File: src/rtl/divider_32b.sv
// Multi-cycle restoring shift-subtract divider: one trial subtraction per clock, WIDTH iterations.
// Optional signed operation is enabled by defining DIVIDER_SIGNED_EN (adds the is_signed port).
module divider_32b #(
  parameter int WIDTH = 32
) (
  input  logic             clk,
  input  logic             rst,
  input  logic             start,
  input  logic [WIDTH-1:0] dividend,
  input  logic [WIDTH-1:0] divisor,
`ifdef DIVIDER_SIGNED_EN
  input  logic             is_signed,
`endif
  output logic             busy,
  output logic             done,
  output logic [WIDTH-1:0] quotient,
  output logic [WIDTH-1:0] remainder,
  output logic             div_by_zero
);

  localparam int CW = $clog2(WIDTH + 1);

  typedef enum logic [1:0] {IDLE, RUN, DONE} state_e;

  state_e           state_q, state_d;
  logic [CW-1:0]    cnt_q, cnt_d;
  logic [WIDTH-1:0] dvsr_q, dvsr_d;
  logic [WIDTH-1:0] rem_q, rem_d;
  logic [WIDTH-1:0] wq_q, wq_d;
  logic             neg_quo_q, neg_quo_d;
  logic             neg_rem_q, neg_rem_d;
  logic             busy_q, busy_d;
  logic             done_q, done_d;
  logic [WIDTH-1:0] quotient_q, quotient_d;
  logic [WIDTH-1:0] remainder_q, remainder_d;
  logic             dbz_q, dbz_d;

  logic [WIDTH-1:0] mag_a, mag_b;
  logic             sgn_a, sgn_b;
  logic [WIDTH:0]   rem_sh, trial;
  logic [WIDTH-1:0] rem_n, wq_n;

`ifdef DIVIDER_SIGNED_EN
  always_comb begin
    sgn_a = is_signed & dividend[WIDTH-1];
    sgn_b = is_signed & divisor[WIDTH-1];
    mag_a = sgn_a ? -dividend : dividend;
    mag_b = sgn_b ? -divisor  : divisor;
  end
`else
  always_comb begin
    sgn_a = 1'b0;
    sgn_b = 1'b0;
    mag_a = dividend;
    mag_b = divisor;
  end
`endif

  // The shifted partial remainder is kept at WIDTH+1 bits so divisors with the
  // MSB set never lose the bit shifted out of rem.
  always_comb begin
    rem_sh = {rem_q, wq_q[WIDTH-1]};
    trial  = rem_sh - {1'b0, dvsr_q};
    if (!trial[WIDTH]) begin
      rem_n = trial[WIDTH-1:0];
      wq_n  = {wq_q[WIDTH-2:0], 1'b1};
    end else begin
      rem_n = rem_sh[WIDTH-1:0];
      wq_n  = {wq_q[WIDTH-2:0], 1'b0};
    end
  end

  always_comb begin
    state_d     = state_q;
    cnt_d       = cnt_q;
    dvsr_d      = dvsr_q;
    rem_d       = rem_q;
    wq_d        = wq_q;
    neg_quo_d   = neg_quo_q;
    neg_rem_d   = neg_rem_q;
    quotient_d  = quotient_q;
    remainder_d = remainder_q;
    dbz_d       = dbz_q;
    case (state_q)
      RUN: begin
        rem_d = rem_n;
        wq_d  = wq_n;
        cnt_d = cnt_q - CW'(1);
        if (cnt_q == CW'(1)) begin
          state_d     = DONE;
          quotient_d  = neg_quo_q ? -wq_n  : wq_n;
          remainder_d = neg_rem_q ? -rem_n : rem_n;
          dbz_d       = 1'b0;
        end
      end
      default: begin
        if (start) begin
          if (divisor == '0) begin
            state_d     = DONE;
            quotient_d  = '1;
            remainder_d = dividend;
            dbz_d       = 1'b1;
          end else begin
            state_d   = RUN;
            dvsr_d    = mag_b;
            wq_d      = mag_a;
            rem_d     = '0;
            cnt_d     = CW'(WIDTH);
            neg_quo_d = sgn_a ^ sgn_b;
            neg_rem_d = sgn_a;
          end
        end else begin
          state_d = IDLE;
        end
      end
    endcase
    busy_d = (state_d == RUN);
    done_d = (state_d == DONE);
  end

  always_ff @(posedge clk) begin
    if (rst) begin
      state_q     <= IDLE;
      cnt_q       <= '0;
      dvsr_q      <= '0;
      rem_q       <= '0;
      wq_q        <= '0;
      neg_quo_q   <= 1'b0;
      neg_rem_q   <= 1'b0;
      busy_q      <= 1'b0;
      done_q      <= 1'b0;
      quotient_q  <= '0;
      remainder_q <= '0;
      dbz_q       <= 1'b0;
    end else begin
      state_q     <= state_d;
      cnt_q       <= cnt_d;
      dvsr_q      <= dvsr_d;
      rem_q       <= rem_d;
      wq_q        <= wq_d;
      neg_quo_q   <= neg_quo_d;
      neg_rem_q   <= neg_rem_d;
      busy_q      <= busy_d;
      done_q      <= done_d;
      quotient_q  <= quotient_d;
      remainder_q <= remainder_d;
      dbz_q       <= dbz_d;
    end
  end

  assign busy        = busy_q;
  assign done        = done_q;
  assign quotient    = quotient_q;
  assign remainder   = remainder_q;
  assign div_by_zero = dbz_q;

endmodule

File: config.mk
export PLATFORM = asap7
export DESIGN_NAME = divider_32b
export DESIGN_NICKNAME = d
export VERILOG_FILES = /design/src/rtl/divider_32b.sv
export SDC_FILE = /design/constraint.sdc
export NUM_CORES = 1
export LEC_CHECK = 0
export BUFFER_PORTS_ARGS = -buffer_cell BUFx2_ASAP7_75t_R
export CAP_MARGIN = 10
export CORE_AREA = 1 1 24.7 24.9
export CORNER = BC
export DETAILED_ROUTE_END_ITERATION = 6
export DIE_AREA = 0 0 25.7 25.9
export PLACE_DENSITY = 0.52
export SYNTH_ARGS = -nofsm -noshare
export SYNTH_HDL_FRONTEND = slang
export SYNTH_SLANG_ARGS = --single-unit
File: constraint.sdc
# times in ps, capacitances in fF
create_clock -name clk -period 620 [get_ports clk]
set_input_delay 0 -clock clk [delete_from_list [all_inputs] [get_ports clk]]
set_output_delay 0 -clock clk [all_outputs]
set_load 1 [all_outputs]
==> metrics.txt, run 1 <==
WL final=between 4 and 5 mm; deepest clock path buffer count=2; Critical path buffers and inverters=4; Worst-Margin Slew=222.5 ps; synth top area cells=DFFHQNx1 (30%), OA211x2 (6.9%), INVx1 (5.2%); Gate power share=0.404; Post-Syn Area per Cell=~0.12 µm²; P_leak=between 100 and 150 nW; latest clock arrival within the worst-skew pair=62 ps; P_int=1.130 mW; Final Hold Viols=0; upper clock frequency limit=2656 MHz; share of the synthesized area in the top cell type=0.2961; vias per std cell=roughly 7.6; DRC Markers=0; Util after Layout=0.3533; area grow syn2layout=19.27%; fin area=just under 200 µm²; Worst Skew=a little under 6 ps; largest family of logic cells by synthesized area=compound AO/OA/AOI/OAI gates; startpoint type of the worst setup path=flip-flop; final setup fails=0; Clock transition at path regs=between 10 and 15 ps; outcome=finished clean; placed wire-length estimate=between 3 and 4 mm; clock share of power=0.299; Worst EP arrival=432 ps; max cap viols=0; Tcrit/Tclk final=0.6074; adder-cell share of the synthesized area=0.008322; die height=roughly 26 µm; commonest cells in the netlist=INVx1 (198), DFFHQNx1 (169), OA211x2 (98); count of cell types in the netlist=48; ANT nets after route=0; crit-path max FO=34; Peak supply drop=between 3000 and 4000 µV; Post-CTS Setup Inserts=0; switching portion of total power=0.3419; post-route minimum period=between 300 and 400 ps; GRT Total Usage=0.08195; largest net degree at the start of global routing=around 90; Clock Sink Count=approximately 170; cell family with most CP delay=buffers and inverters; # diodes=0; Most used DFF post-synth=DFFHQNx1; tightest hold margin=roughly 1.7 ps; critical path endpoint category=flip-flop; post-synthesis sequential area ratio=0.2961; sw power=roughly 0.59 mW; post-CTS sizing=0; Synth Register Bits=roughly 170; Cells after Synth=1,342; ys async rst share=0; XOR/XNOR Fraction of Synth Area=0.04756; row cnt=88; Num CTS Buffers=17; fillers=2,698; I/O Buffers=133; global-route wire length before repair=just under 7 mm; Die ar.=665.6 µm²; RSZ-0062 raised after global routing=no; WS Path Type=flip-flop to flip-flop; Cell Chain, Critical Path=INVx1, AND2x2, AND4x1, INVx1, AND2x2, AOI21x1, BUFx2, AOI221x1, BUFx2; share of layout cells above drive strength 1=0.4638; mapped cell area=166.4 µm²; Final #Nets=1,702; yosys warns=1; Simple-Gate Fraction of Synth Area=0.2202; Multi-input gate area=between 100 and 150 µm²; Initial Util=0.2962; Final Max Tran Viols=0; Power Density=8653 mW/mm²; CTS root buffer=BUFx8; setup TNS=0 ps; total power=1.718 mW; Compound-Gate Fraction of Synth Area=0.3297; CP max-delay cell=AND2x2; io pins=~130; Hold Crit Class=input port to flip-flop; number of global-route vias before repair=around 12,000; Seq pwr share=0.297; drt initial violations=about 340; FF/Latch Area=around 49 µm²; Detailed Routing Iterations Pass 1=4; routed via count=13,760; Req. time, crit path=roughly 680 ps; RePlAce Congestion=between 0.5 and 0.6; Slew headroom=0.3046; placed inst area=about 170 µm²; H-tree Lvls=4; Synth area leader=DFFHQNx1; Syn Nets=roughly 1,400; Core Area=roughly 560 µm²; most common cell in the netlist=INVx1; average wire per standard cell=2.537 µm; CP peak stage delay=about 82 ps; Die X=~26 µm; CTS tree=built; GRT overflow=0
timing repair:
action / 4_1_cts / 5_1_grt
hold buffers: 223 / 2
hold endpoints to repair: 109 / 2
endpoints found under the setup margin: 0 / 0
layout by cell type (no fill, tap or decap), types with 13 or more instances in the layout:
cell and n:
OR4x1 34, BUFx16f 16, OA21x2 75, AO22x1 14, OA31x2 13, AOI221x1 31
OAI21x1 13, OR2x2 31, AND3x1 42, XNOR2x2 40, AND4x1 32, OR3x1 81
AOI21x1 63, AO21x1 41, AO221x1 44, DFFHQNx1 169, AND2x2 63, BUFx2 360
INVx1 197, OA211x2 98, NAND2x1 64
power groups by stage:
| stage | combinational [mW] | sequential [mW] | clock (mW) |
|---|---|---|---|
| 2_1_floorplan | 0.594 | 0.506 | 0 |
| 3_5_place_dp | 0.656 | 0.521 | 0 |
| 6_report | 0.693 | 0.510 | 0.514 |
| 3_3_place_gp | 0.654 | 0.522 | 0 |
| 4_1_cts | 0.690 | 0.510 | 0.519 |
| 5_1_grt | 0.721 | 0.512 | 0.532 |
final timing paths:
check,start,slack (ps),depth (start not counted),endpoint
min,divisor[21],2,5,dvsr_q[21]
max reg2reg,state_q[0],243,9,remainder[0]
min reg2reg,wq_q[29],36,1,wq_q[29]
max,state_q[0],243,9,remainder[0]
layer usage:
layer  vias up  wire length, µm  GRT usage
M1        5387                -          -
M2        7574             2131     0.2121
M3         706             2068     0.1525
M4          90              314    0.01678
M5           2              101    0.01828
M6           2                0          0
M7           -                0          0
state kept, by name (all words and copies together) (netlist names):
name and count:
div_by_zero 1, wq_q 32, dvsr_q 32, cnt_q 6, quotient 32, state_q 2
rem_q 32, remainder 32
tightest hold or removal path, cell delays in order:
cell and delay [ps]:
BUFx2 10, BUFx2 13, BUFx2 13, OR2x2 15, OA211x2 23
logic make-up after synthesis:
kind of cell / Yosys count
compound gates: 430
xor+xnor: 49
fa+ha+maj: 10
buf+inv: 295
flops: 169
simple gates: 389
stage by stage:
step                setup slack (ps)  std cells
finish                         243.4       1819
global route                   226.2       1819
CTS                            237.4       1817
detailed placement             248.9       1566
global placement               255.5       1566
floorplan                      315.0       1342
layout make-up:
class,instances,area share
Clock buffer,25,0.03599
Clock inverter,3,0.001395
Timing Repair Buffer,369,0.1363
Inverter,199,0.04399
Multi-Input combinational cell,878,0.5082
Sequential cell,169,0.2482
Tap cell,176,0.02585
Power figures use the tool's default switching activity.
==> run 2, diff against run 1 <==
Settings changed: PLACE_DENSITY 0.52 to 0.54.
Clock period 620 ps to 341 ps, I/O delays scaled along.
==> run 2 against run 1 <==
Compared with the run above:
- wire length is 0.93% lower
- first-iteration DRC count rose by 3.5%
- clock skew barely moved
- clock power rose by 73%
- die area stayed put
- largest cell class unchanged
- largest power group unchanged
==> metrics.txt, run 2 (synthesis results as in run 1) <==
Power Density=15,320 mW/mm² (was 8653 mW/mm²); Worst Skew=5.886 ps (was 5.849 ps); Final #Nets=1,744 (was 1,702); number of global-route vias before repair=12,400 (was 12,350); R2R Path Start=dvsr_q[0] (was state_q[0]); P_leak=135.3 nW (was 130.5 nW); placed wire-length estimate=3.439 mm (was 3.315 mm); die height=25.90 µm (unchanged); RSZ-0062 raised after global routing=no (unchanged); clock share of power=0.286 (was 0.299); row cnt=88 (unchanged); Detailed Routing Iterations Pass 1=4 (unchanged); H-tree Lvls=4 (unchanged); Core Area=562.0 µm² (unchanged); Slew headroom=0.3907 (was 0.3046); GR Util M2=0.2082 (was 0.2121); largest net degree at the start of global routing=64 (was 89); latest clock arrival within the worst-skew pair=61 ps (was 62 ps); final setup fails=0 (unchanged); Worst-Margin Slew=195.0 ps (was 222.5 ps); # diodes=0 (unchanged); r2r endpoint=remainder[0] (unchanged); Clock transition at path regs=15 ps (was 11 ps); post-CTS sizing=0 (unchanged); Hold Path Cell Cnt=5 (unchanged); crit-path max FO=13 (was 34); Req. time, crit path=398 ps (was 675 ps); r2r worst-path depth=14 (was 9); average wire per standard cell=2.451 µm (was 2.537 µm); deepest clock path buffer count=2 (unchanged); critical path endpoint category=flip-flop (unchanged); Worst EP arrival=387 ps (was 432 ps); Die ar.=665.6 µm² (unchanged); Hold Crit Class=input port to flip-flop (unchanged); Final Hold Viols=0 (unchanged); M4 Track Usage GR=0.01569 (was 0.01678); ANT nets after route=0 (unchanged); commonest non-fill, non-tap cell in the layout=BUFx2 (unchanged); Hold EP=dvsr_q[22] (was dvsr_q[21]); vias per std cell=7.465 (was 7.565); io pins=134 (unchanged); sw power=1.095 mW (was 0.5873 mW); I/O Buffers=133 (unchanged); Clock Sink Count=169 (unchanged); Peak supply drop=6648 µV (was 3526 µV); upper clock frequency limit=3032 MHz (was 2656 MHz); placed inst area=178.9 µm² (was 174.7 µm²); Tcrit/Tclk final=0.9673 (was 0.6074); RePlAce Congestion=0.6034 (was 0.5714); drt initial violations=356 (was 344); Num CTS Buffers=17 (unchanged); routed via count=13,920 (was 13,760); most frequent cells in the layout=BUFx2 (356), INVx1 (197), DFFHQNx1 (169) (was BUFx2 (360), INVx1 (197), DFFHQNx1 (169)); GRT Total Usage=0.08135 (was 0.08195); P_int=2.011 mW (was 1.130 mW); fillers=2,701 (was 2,698); post-route minimum period=329.8 ps (was 376.6 ps); CTS tree=built (unchanged); Gate power share=0.420 (was 0.404); fin area=202.9 µm² (was 198.5 µm²); M3 Resource Use GR=0.1552 (was 0.1525); Hold Path Origin=divisor[22] (was divisor[21]); Seq pwr share=0.294 (was 0.297); global-route wire length before repair=6.935 mm (was 6.940 mm); setup TNS=0 ps (unchanged); startpoint type of the worst setup path=flip-flop (unchanged); share of layout cells above drive strength 1=0.4784 (was 0.4638); Die X=25.70 µm (unchanged); WL final=4.572 mm (was 4.615 mm); area grow syn2layout=21.87% (was 19.27%); DRC Markers=0 (unchanged); switching portion of total power=0.3526 (was 0.3419); CTS root buffer=BUFx8 (unchanged); Initial Util=0.2962 (unchanged); Final Max Tran Viols=0 (unchanged); GRT overflow=0 (unchanged); max cap viols=0 (unchanged); FF-to-FF setup slack=11 ps (was 243 ps); outcome=finished clean (unchanged); Most Crowded Layer GR=M2 (unchanged); WS Path Type=flip-flop to flip-flop (unchanged)
-- run 2: changes by cell type in the layout (fill, tap and decap cells not counted), sizes merged --
cell | before | now
CKINVDC | 0 | 2
INV | 202 | 206
BUF | 394 | 434
-- run 2: power groups by stage --
stage / Sequential, mW / Combinational [mW] / Clock [mW]
3_5_place_dp: 0.935 / 1.23 / 0
4_1_cts: 0.914 / 1.29 / 0.898
5_1_grt: 0.918 / 1.36 / 0.919
2_1_floorplan: 0.920 / 1.08 / 0
6_report: 0.915 / 1.30 / 0.887
3_3_place_gp: 0.936 / 1.22 / 0
-- run 2: stage by stage --
step | power (mW) | util | hold WS [ps] | setup WS, ps | std cells
floorplan | 2.000 | - | 7.794 | 36.00 | 1342
global placement | 2.161 | 0.3183 | 23.75 | 20.56 | 1609
detailed placement | 2.163 | 0.3183 | 23.70 | 14.43 | 1609
CTS | 3.102 | 0.3603 | 0.02045 | 7.004 | 1861
global route | 3.192 | 0.3610 | 0.1269 | 1.557 | 1865
finish | 3.107 | 0.3610 | 0.9401 | 11.15 | 1865
-- run 2: how the worst max path moves through the flow --
stage | startpoint | cells past startpoint | slack [ps] | to
4_1_cts | rem_q[18] | 11 | 7 | remainder[0]
5_1_grt | dvsr_q[0] | 14 | 2 | remainder[0]
3_3_place_gp | rem_q[18] | 10 | 21 | remainder[14]
3_5_place_dp | rem_q[18] | 10 | 14 | remainder[14]
6_report | dvsr_q[0] | 14 | 11 | remainder[0]
2_1_floorplan | rem_q[18] | 10 | 36 | rem_q[26]
-- run 2: metal layers --
metal  wire length [µm]  up-vias
M7                    0        -
M6                    0        0
M5                   92        0
M4                  305       84
M3                 2084      700
M2                 2090     7664
M1                    -     5475
-- run 2: timing repair --
| action | 4_1_cts | 5_1_grt |
|---|---|---|
| endpoints found under the hold margin | 118 | 2 |
| setup endpoints to repair | 0 | 2 |
| hold buffers | 220 | 2 |
| setup buffers | 0 | 2 |
-- run 2: final cells by class --
cell class | count | area (µm²) | share of cell area
multi-input cells | 878 | 100.9 | 0.4974
flip-flops and latches | 169 | 49.28 | 0.2429
repair buffers | 411 | 31.24 | 0.1540
inverters | 199 | 8.733 | 0.04305
clock buffers | 23 | 6.197 | 0.03055
well taps | 176 | 5.132 | 0.02530
clock inverters | 9 | 1.371 | 0.006756
-- run 2: critical path, cell delays in order, from the launching register on --
cell and delay, ps:
DFFHQNx1 39, INVx1 15, NAND2x1 10, INVx1 11
FAx1 20, MAJx2 26, OA211x2 27, OAI21x1 18
AO21x2 27, AO21x2 22, BUFx3 24, AO21x1 16
AND4x1 28, AOI221x1 13, BUFx2 21
